$ cat src/rtl/freq_div_ctrl_if.sv
// Configuration handshake bundle for the divider sequencer.
// The master offers div/count, the sequencer answers with ready.
interface freq_div_ctrl_if #(
    parameter int DIV_W = 8,
    parameter int CNT_W = 8
);
    logic             cfg_valid;
    logic             cfg_ready;
    logic [DIV_W-1:0] cfg_div;
    logic [CNT_W-1:0] cfg_count;

    modport master (
        output cfg_valid,
        output cfg_div,
        output cfg_count,
        input  cfg_ready
    );

    modport slave (
        input  cfg_valid,
        input  cfg_div,
        input  cfg_count,
        output cfg_ready
    );
endinterface

$ cat src/rtl/freq_div_ctrl.sv
// Programmable sequencer: runs the period counter for a configured
// number of divided periods, gated by din, with abort and done.
module freq_div_ctrl #(
    parameter int DIV_W = 8,
    parameter int CNT_W = 8
) (
    input  logic             clk,
    input  logic             reset,
    freq_div_ctrl_if.slave   cfg,
    input  logic             din,
    input  logic             abort,
    output logic             tick,
    output logic             out,
    output logic             busy,
    output logic             done,
    output logic             aborted,
    output logic [CNT_W-1:0] pulses_left
);

    typedef enum logic [1:0] {
        S_IDLE = 2'd0,
        S_RUN  = 2'd1,
        S_DONE = 2'd2
    } state_t;

    state_t           state_q, state_d;
    logic [DIV_W-1:0] div_q, div_d;
    logic [DIV_W-1:0] pc_q, pc_d;
    logic [CNT_W-1:0] left_q, left_d;
    logic             tick_q, tick_d;
    logic             out_q, out_d;
    logic             aborted_q, aborted_d;

    always_ff @(posedge clk) begin
        if (reset) begin
            state_q   <= S_IDLE;
            div_q     <= '0;
            pc_q      <= '0;
            left_q    <= '0;
            tick_q    <= 1'b0;
            out_q     <= 1'b0;
            aborted_q <= 1'b0;
        end else begin
            state_q   <= state_d;
            div_q     <= div_d;
            pc_q      <= pc_d;
            left_q    <= left_d;
            tick_q    <= tick_d;
            out_q     <= out_d;
            aborted_q <= aborted_d;
        end
    end

    always_comb begin
        state_d   = state_q;
        div_d     = div_q;
        pc_d      = pc_q;
        left_d    = left_q;
        tick_d    = 1'b0;
        out_d     = out_q;
        aborted_d = aborted_q;
        unique case (state_q)
            S_IDLE: begin
                if (cfg.cfg_valid) begin
                    // a zero ratio behaves as divide-by-one
                    div_d = (cfg.cfg_div == '0) ?
                            DIV_W'(1) : cfg.cfg_div;
                    pc_d   = div_d - DIV_W'(1);
                    left_d = cfg.cfg_count;
                    if (cfg.cfg_count == '0)
                        state_d = S_DONE;
                    else
                        state_d = S_RUN;
                end
            end
            S_RUN: begin
                if (abort) begin
                    state_d   = S_DONE;
                    aborted_d = 1'b1;
                end else if (din) begin
                    if (pc_q != '0) begin
                        pc_d = pc_q - DIV_W'(1);
                    end else begin
                        tick_d = 1'b1;
                        out_d  = ~out_q;
                        pc_d   = div_q - DIV_W'(1);
                        if (left_q != '0)
                            left_d = left_q - CNT_W'(1);
                        if (left_q <= CNT_W'(1))
                            state_d = S_DONE;
                    end
                end
            end
            S_DONE: begin
                state_d   = S_IDLE;
                out_d     = 1'b0;
                aborted_d = 1'b0;
            end
            default: begin
                state_d = S_IDLE;
            end
        endcase
    end

    assign cfg.cfg_ready = (state_q == S_IDLE);
    assign busy          = (state_q != S_IDLE);
    assign done          = (state_q == S_DONE);
    assign tick          = tick_q;
    assign out           = out_q;
    assign aborted       = aborted_q;
    assign pulses_left   = left_q;

endmodule

$ cat src/flat_wrapper.sv
// flat-port wrapper written by rule: the top's interface ports become plain ports
module freq_div_ctrl_flat 
#(
    parameter int DIV_W = 8,
    parameter int CNT_W = 8
)
  (clk, reset, din, abort, tick, out, busy, done, aborted, pulses_left, cfg_cfg_valid, cfg_cfg_div, cfg_cfg_count, cfg_cfg_ready);
  freq_div_ctrl_if #(.DIV_W(DIV_W), .CNT_W(CNT_W)) cfg_i ();
  input  logic clk;
  input  logic reset;
  input  logic din;
  input  logic abort;
  output logic tick;
  output logic out;
  output logic busy;
  output logic done;
  output logic aborted;
  output logic [CNT_W-1:0] pulses_left;
  input wire logic [$bits(cfg_i.cfg_valid)-1:0] cfg_cfg_valid;
  input wire logic [$bits(cfg_i.cfg_div)-1:0] cfg_cfg_div;
  input wire logic [$bits(cfg_i.cfg_count)-1:0] cfg_cfg_count;
  output wire logic [$bits(cfg_i.cfg_ready)-1:0] cfg_cfg_ready;
  assign cfg_i.cfg_valid = cfg_cfg_valid;
  assign cfg_i.cfg_div = cfg_cfg_div;
  assign cfg_i.cfg_count = cfg_cfg_count;
  assign cfg_cfg_ready = cfg_i.cfg_ready;
  freq_div_ctrl #(.DIV_W(DIV_W), .CNT_W(CNT_W)) u_core (.clk(clk), .reset(reset), .cfg(cfg_i), .din(din), .abort(abort), .tick(tick), .out(out), .busy(busy), .done(done), .aborted(aborted), .pulses_left(pulses_left));
endmodule
$ cat config.mk
export PLATFORM = ihp-sg13g2
export DESIGN_NAME = freq_div_ctrl_flat
export DESIGN_NICKNAME = d
export VERILOG_FILES = /design/src/rtl/freq_div_ctrl_if.sv /design/src/rtl/freq_div_ctrl.sv /design/src/flat_wrapper.sv
export SDC_FILE = /design/constraint.sdc
export NUM_CORES = 1
export LEC_CHECK = 0
export ABC_CLOCK_PERIOD_IN_PS = 3550
export BUFFER_PORTS_ARGS = -buffer_cell sg13g2_buf_2
export CORE_MARGIN = 25
export CORE_UTILIZATION = 46
export CTS_CLUSTER_DIAMETER = 100
export CTS_CLUSTER_SIZE = 4
export DETAILED_ROUTE_END_ITERATION = 12
export GPL_ROUTABILITY_DRIVEN = 0
export MAX_ROUTING_LAYER = Metal4
export PLACE_DENSITY = 0.79
export SLEW_MARGIN = 25
export SYNTH_ARGS = -nofsm -noshare
export SYNTH_HDL_FRONTEND = slang
export SYNTH_SLANG_ARGS = --single-unit
$ cat constraint.sdc
create_clock -name clk -period 3.55 [get_ports clk]
set_clock_uncertainty 0.15 [all_clocks]
set_input_delay 0.8875 -clock clk [delete_from_list [all_inputs] [get_ports clk]]
set_output_delay 0.8875 -clock clk [all_outputs]
set_load 0.02 [all_outputs]
==> results of run 1 <==
## power breakdown
part	switching, mW	internal, mW
sequential	0.0314	0.500
clock	0.0782	0.0949
combinational	0.160	0.105
total	0.269	0.701
## final cells by class
class                           instances  area share
Clock inverter                          3     0.00407
Tie cell                               29      0.0524
Timing Repair Buffer                   45      0.0967
Multi-Input combinational cell        179       0.450
Inverter                                8      0.0108
Sequential cell                        29       0.354
Clock buffer                            9      0.0325
## logic make-up after synthesis
logic type | count (synthesis) | share of synthesized area
other cells | 1 | 0.00213
buf+inv | 21 | 0.0506
compound gates | 59 | 0.171
xor+xnor | 4 | 0.0170
simple gates | 107 | 0.294
flops | 29 | 0.417
mux | 9 | 0.0479
## routing by layer
layer / track usage / wire length [um] / vias to the layer above
Metal5: - / 0 / -
Metal4: 0 / 274 / 0
Metal3: 0.0822 / 3010 / 57
Metal2: 0.146 / 3710 / 813
Metal1: - / - / 957
## cells in the mapped netlist, drive strengths merged, types with 3 or more instances
master and instances:
buf 13, and2 6, dfrbpq 29, a22oi 3, nand4 4, inv 8, mux2 9, nor4 11
nand2 26, a21oi 30, and4 4, nor2b 3, or2 4, nand3 4, nor2 24, nor3 12
a21o 4, a221oi 4, o21ai 18
## per-stage QoR
step / power [mW] / utilization / worst slack, ns
final: 0.970 / 0.565 / 1.52
after detailed placement: 0.798 / 0.545 / 1.37
after CTS: 0.974 / 0.565 / 1.51
after floorplan: 0.729 / - / 1.65
after global placement: 0.793 / 0.545 / 1.45
after global routing: 1.03 / 0.565 / 1.39
## critical path, delay by kind of cell, from the launching register on
| family | cells | cell delay, ns |
|---|---|---|
| simple gates | 1 | 0.21 |
| buf+inv | 3 | 0.34 |
| flops | 1 | 0.22 |
## registers in the layout (all words and copies together) (netlist names)
name                cells
u_core.out              1
u_core.aborted          1
u_core.pc_q             8
u_core.tick             1
u_core.pulses_left      8
u_core.div_q            8
u_core.state_q          2
## path summary, 6_finish.rpt
check | start | end | slack (ns) | cells past startpoint
setup / recovery | u_core.state_q[0] | busy | 1.52 | 4
setup reg to reg | u_core.state_q[0] | u_core.pc_q[4] | 1.77 | 7
hold / removal | u_core.div_q[6] | u_core.div_q[6] | 0.15 | 2
hold reg to reg | u_core.div_q[6] | u_core.div_q[6] | 0.15 | 2
==> flow_summary.toml, run 1 <==
[grt]
grt_overflow_total = 0
grt_start_max_net_pins = 9
grt_pass1_vias = 1866
gr-usage-all-layers = 0.0767
antenna_found_initial = 0
grt_pass1_wl_mm = 11.4

[clock_tree]
cts.sinks = 29
htreeDepth = 3
clock_path_buffers = 2
post-cts-setup-buffer-count = 0
cts_hold_buf = 0
cts_tree = "done"
clk_latency_ns = 0.22
clockRootBuffer = "buf_4"
cts_resized = 0
path_clk_slew_ns = 0.04
cts_buffers = 9

[detailed_routing]
wirelength_mm = 6.99
vias = 1827
final_antenna_net_count = 0
route.detailed.drc = 0
drt_iter0_drc = 140
wl_per_cell_um = 23.1
vias_per_cell = 6.05
drtPass1Iterations = 4

[final_layout]
multi_input_area_mm2 = 0.00181
instances_no_fill = 302
fill_cells = 437
syn_to_final_growth_pct = 17.9
regArea_mm2 = 0.00142
antennaDiodeCount = 0
layout.nets = 322
fin_area_mm2 = 0.00402
layout_common_cells = "34 x buf_2, 29 x a21oi_1, 29 x dfrbpq_1, 29 x tiehi, 26 x nand2_1"
layout_commonest_cell = "buf_2"
drive_gt1_frac = 0.166

[critical_path]
cp.arrival_ns = 0.99
required_ns = 2.51
path_cells = "buf_1 > nor2_1 > inv_1 > buf_2"
criticalPathCategory = "reg -> out"
cpMaxStageDelayCell = "dfrbpq_1"
critPathLaunchType = "flip-flop"
end_kind = "output port"
path_max_fanout = 6
slowest_delay_ns = 0.22

[timing]
fin_tns_setup_ns = 0
setup_violations = 0
worstMarginPinSlew_ns = 0.279
max-slew-margin-rel = 0.889
hold_viol = 0
drv_fanout = 0
rsz0062_at_grt = "false"
fin_hold_ws_ns = 0.155
min_period_ns = 2.03
max_freq_mhz = 493
period_share = 0.571
slew_violations = 0

[die]
n_tap_cell = 0
die_w_um = 136
rows = 22
coreArea_mm2 = 0.00711
fp.dieH_um = 136
boundaryPins = 35
die-area_mm2 = 0.0185
initial_core_util = 0.480

[logic_synthesis]
synth_top_area_share = 0.417
ys_ff_latch = 29
synthCells = 230
synth_area_mm2 = 0.00341
ys_types = 35
ys_warn_count = 1
avgSynthCellArea_um2 = 14.8
yosys-top-cells-area = "dfrbpq_1 42%, a21oi_1 7.7%, nand2_1 5.5%, nor2_1 4.9%, mux2_1 4.8%"
ys_seq_area_frac = 0.417
ys.flop_type = "dfrbpq_1"
yosysTopAreaCell = "dfrbpq_1"

[flow_run]
max_cap_viol_count = 0

[place]
dp_cells = 290
placed_area_mm2 = 0.00387
portBuffers = 34
place_hpwl_mm = 5.69

[worst_hold_path]
hp-class = "reg -> reg"

[run_status]
status = "complete, no violations"

[power_and_ir_drop]
leakagePower_nw = 204
p_per_area_mw_per_mm2 = 241
ir_worst_vdd_uv = 1390
Power figures use the tool's default switching activity.
==> run 2: changes to the inputs <==
ABC_AREA = 1   (was unset)
ABC_CLOCK_PERIOD_IN_PS = 1900   (was 3550)
PLACE_DENSITY = 0.8   (was 0.79)
clock period = 1.9 ns   (was 3.55 ns; I/O delays follow)
==> flow_summary.toml, run 2 <==
[run_status]
status = "complete, no violations"

[die]
boundaryPins = 35
coreArea_mm2 = 0.00652
n_tap_cell = 0
fp.dieH_um = 133
initial_core_util = 0.485
die_w_um = 133
rows = 21
die-area_mm2 = 0.0176

[final_layout]
syn_to_final_growth_pct = 21.3
instances_no_fill = 306
layout.nets = 326
drive_gt1_frac = 0.190
antennaDiodeCount = 0
fin_area_mm2 = 0.00383
layout_common_cells = "34 x buf_2, 33 x o21ai_1, 33 x a21oi_1"
layout_commonest_cell = "buf_2"

[critical_path]
critPathLaunchType = "flip-flop"
criticalPathCategory = "reg -> reg"
end_kind = "flip-flop"
r2r_start = "u_core.state_q[1]"
rr_worst_depth = 12
ff2ff_setup_slack_ns = 0.23
r2r-end = "u_core.pc_q[7]"
path_max_fanout = 8
required_ns = 1.85
cp.arrival_ns = 1.62

[power_and_ir_drop]
total_power_mw = 1.72
ir_worst_vdd_uv = 2170
switching_share = 0.266
intPower_mw = 1.26
leakagePower_nw = 181
p_per_area_mw_per_mm2 = 448
p_seq_frac = 0.574
p_switching_mw = 0.457
p_clk_frac = 0.191
p_comb_frac = 0.236

[detailed_routing]
drtPass1Iterations = 4
final_antenna_net_count = 0
drt_iter0_drc = 100
wirelength_mm = 6.33
vias = 1684
route.detailed.drc = 0
wl_per_cell_um = 20.7
vias_per_cell = 5.50

[place]
dp_slack_ns = 0.164
placed_area_mm2 = 0.00368
place_hpwl_mm = 5.14
dp_cells = 294
portBuffers = 34

[logic_synthesis]
ys.flop_type = "dfrbpq_1"
synth_common_cells = "33 x a21oi_1, 33 x o21ai_1, 29 x dfrbpq_1, 27 x nor2_1, 25 x nand2_1"
yosysTopAreaCell = "dfrbpq_1"
ys_warn_count = 1
avgSynthCellArea_um2 = 14.0
ys_seq_area_frac = 0.450
synth_top_area_share = 0.450
yosys-top-cells-area = "dfrbpq_1 45%, a21oi_1 9.5%, o21ai_1 9.5%, nor2_1 6.2%, nand2_1 5.7%"
ys_ff_latch = 29
synthCells = 225
ys_types = 28
synth_area_mm2 = 0.00316

[clock_tree]
clock_path_buffers = 2
clockRootBuffer = "buf_4"
cts_hold_buf = 0
htreeDepth = 3
post-cts-setup-buffer-count = 0
path_clk_slew_ns = 0.04
cts.sinks = 29
cts_buffers = 9
clk_latency_ns = 0.22
cts_tree = "done"
cts_resized = 0

[worst_hold_path]
holdCritStartpoint = "u_core.aborted"
hp-class = "reg -> reg"
min_to = "u_core.aborted"
min_path_cells = 2

[timing]
min_period_ns = 1.67
slew_violations = 0
period_share = 0.881
max-slew-margin-rel = 0.876
rsz0062_at_grt = "false"
drv_fanout = 0
fin_tns_setup_ns = 0
max_freq_mhz = 598
setup_slack_ns = 0.227
hold_viol = 0
worstMarginPinSlew_ns = 0.311
setup_violations = 0

[grt]
grt_pass1_vias = 1715
grt_pass1_wl_mm = 10.2
antenna_found_initial = 0
gr-usage-all-layers = 0.0709
grt_start_max_net_pins = 9
grt_overflow_total = 0

[flow_run]
max_cap_viol_count = 0
-- run 2: cell types whose count changed after synthesis, sizes merged, moves of 5 or more --
cell / previous run / this run
buf: 13 / 8
and2: 6 / 1
o21ai: 18 / 33
nand3: 4 / 9
nor4: 11 / 2
mux2: 9 / 0
nor2: 24 / 30
inv: 8 / 24
-- run 2: cells by family after synthesis --
| family | after synthesis | synth area share |
|---|---|---|
| and+or+nand+nor | 86 | 0.233 |
| other | 1 | 0.00230 |
| DFF | 29 | 0.450 |
| AOI/OAI and AO/OA | 73 | 0.216 |
| xor gates and xnor gates | 4 | 0.0184 |
| buffers and inverters | 32 | 0.0799 |
-- run 2: how the worst max path moves through the flow --
stage / startpoint / end / cells past startpoint
3_5_place_dp: din / u_core.pulses_left[2] / 8
6_report: u_core.state_q[1] / u_core.pc_q[7] / 12
5_1_grt: u_core.state_q[1] / u_core.pc_q[6] / 11
4_1_cts: u_core.pc_q[7] / u_core.pulses_left[2] / 8
3_3_place_gp: din / u_core.pulses_left[2] / 8
2_1_floorplan: cfg_cfg_div[3] / u_core.pc_q[7] / 12
-- run 2: layout make-up --
| type | count | area [um^2] |
|---|---|---|
| repair buffers | 49 | 434 |
| multi-input cells | 163 | 1480 |
| flip-flops and latches | 29 | 1420 |
| inverters | 24 | 140 |
| fillers | 379 | 2690 |
| clock inverters | 3 | 16.3 |
| clock buffers | 9 | 131 |
| tie cells | 29 | 210 |
-- run 2: worst max-delay path: stages (launching register included) --
cell,delay [ns]
dfrbpq_1,0.23
inv_4,0.04
nand2_2,0.07
buf_1,0.15
buf_1,0.17
nand2_1,0.09
nand2_2,0.06
nand3_1,0.12
nor3_2,0.17
nand3_1,0.10
nand2_1,0.06
nand2_1,0.06
a21oi_2,0.06
-- run 2: routing by layer --
layer,GRT usage,part of all wire,wire length (um),vias to the layer above
Metal5,-,0,0,-
Metal4,0,0.0093,59,0
Metal3,0.0811,0.47,2970,24
Metal2,0.128,0.52,3300,744
Metal1,-,-,-,916
-- run 2: power groups by stage --
stage | clock network (mW) | logic (mW) | registers [mW]
floorplan | 0 | 0.276 | 0.997
global placement | 0 | 0.391 | 0.991
detailed placement | 0 | 0.400 | 0.993
CTS | 0.335 | 0.402 | 0.985
global route | 0.366 | 0.455 | 0.993
finish | 0.327 | 0.404 | 0.985
-- run 2: stage by stage --
| stage | hold slack, ns | utilization |
|---|---|---|
| final | 0.165 | 0.588 |
| after global routing | 0.190 | 0.588 |
| after CTS | 0.173 | 0.588 |
| after detailed placement | 0.162 | 0.565 |
| after global placement | 0.154 | 0.565 |
| after floorplan | 0.148 | - |
==> run 3: changes to the inputs <==
PLACE_DENSITY = 0.71   (was 0.8)
==> flow_summary.toml, run 3 (synthesis gave the netlist of run 2 again) <==
[run_status]
status = "complete, no violations"

[clock_tree]
clock_path_buffers = 2
clk_latency_ns = 0.22
cts_hold_buf = 0
path_clk_slew_ns = 0.04
htreeDepth = 3
cts_resized = 0
cts_tree = "done"
clockRootBuffer = "buf_4"
cts.sinks = 29
post-cts-setup-buffer-count = 0
cts_buffers = 9

[worst_hold_path]
holdCritStartpoint = "u_core.aborted"
hp-class = "reg -> reg"

[detailed_routing]
drtPass1Iterations = 4
vias_per_cell = 5.41
route.detailed.drc = 0
wl_per_cell_um = 20.8
drt_iter0_drc = 88
vias = 1656
wirelength_mm = 6.36
final_antenna_net_count = 0

[critical_path]
critPathLaunch = "u_core.state_q[1]"
criticalPathCategory = "reg -> reg"
critPathLaunchType = "flip-flop"
cp.arrival_ns = 1.52
path_cells = "inv_4 > nand2_2 > buf_2 > buf_1 > nand2_1 > nand2_2 > nand3_1 > nor3_2 > nand2_1 > xnor2_1 > a21oi_1"
end_kind = "flip-flop"
r2r_start = "u_core.state_q[1]"
cpMaxStageDelayCell = "dfrbpq_1"
required_ns = 1.85
path_max_fanout = 8
slowest_delay_ns = 0.23

[timing]
max_freq_mhz = 634
period_share = 0.830
drv_fanout = 0
min_period_ns = 1.58
hold_viol = 0
rsz0062_at_grt = "false"
worstMarginPinSlew_ns = 0.309
max-slew-margin-rel = 0.877
setup_violations = 0
fin_tns_setup_ns = 0
slew_violations = 0

[die]
initial_core_util = 0.485
rows = 21
die_w_um = 133
coreArea_mm2 = 0.00652
boundaryPins = 35
fp.dieH_um = 133
die-area_mm2 = 0.0176
n_tap_cell = 0

[final_layout]
antennaDiodeCount = 0
layout_commonest_cell = "buf_2"
fill_cells = 394
drive_gt1_frac = 0.193
multi_input_area_mm2 = 0.00148
layout_common_cells = "35 x buf_2, 33 x o21ai_1, 33 x a21oi_1"
fin_area_mm2 = 0.00383
syn_to_final_growth_pct = 21.3
regArea_mm2 = 0.00142
layout.nets = 326

[power_and_ir_drop]
total_power_mw = 1.71
ir_worst_vdd_uv = 6990
p_per_area_mw_per_mm2 = 446
leakagePower_nw = 179

[grt]
grt_pass1_wl_mm = 10.2
grt_overflow_total = 0
antenna_found_initial = 0
gr-usage-all-layers = 0.0724
grt_pass1_vias = 1720
grt_start_max_net_pins = 9

[flow_run]
max_cap_viol_count = 0

[place]
portBuffers = 34
placed_area_mm2 = 0.00368
place_hpwl_mm = 5.13
## run 3: through the flow
step	std cells	utilization	hold WS, ns	setup slack [ns]
global route	306	0.588	0.182	0.145
CTS	306	0.588	0.162	0.315
floorplan	253	-	0.148	0.298
global placement	294	0.565	0.151	0.193
detailed placement	294	0.565	0.151	0.190
finish	306	0.588	0.159	0.324
## run 3: metal layers
metal   track usage  wire, um  share of wire  up-vias
Metal5            -         0              0        -
Metal4     0.000783       138          0.022        0
Metal3       0.0869      3050           0.48       36
Metal2        0.125      3180           0.50      709
Metal1            -         -              -      911
## run 3: where the power goes
part           internal [mW]  switching, mW  total (mW)
sequential             0.935         0.0490       0.984
combinational          0.145          0.255       0.400
clock                  0.177          0.146       0.323
## run 3: final cells by class
| cell class | count | share of cell area |
|---|---|---|
| inverter | 24 | 0.0365 |
| timing repair buffer | 49 | 0.114 |
| sequential | 29 | 0.371 |
| multi-input combinational | 163 | 0.386 |
| clock buffer | 9 | 0.0341 |
| tie | 29 | 0.0550 |
| clock inverter | 3 | 0.00426 |
## run 3: worst paths after layout
check / end / slack (ns) / cells after the start
max: u_core.pc_q[6] / 0.32 / 11
min: u_core.aborted / 0.16 / 2
max reg2reg: u_core.pc_q[6] / 0.32 / 11
min reg2reg: u_core.aborted / 0.16 / 2
## run 3: worst max-delay path: cells and delay by family (launching register included)
| family | cells | cell delay [ns] |
|---|---|---|
| AO/OA/AOI/OAI | 1 | 0.07 |
| AND/OR/NAND/NOR | 6 | 0.58 |
| buffers and inverters | 3 | 0.31 |
| XOR/XNOR | 1 | 0.11 |
| flip-flops | 1 | 0.23 |
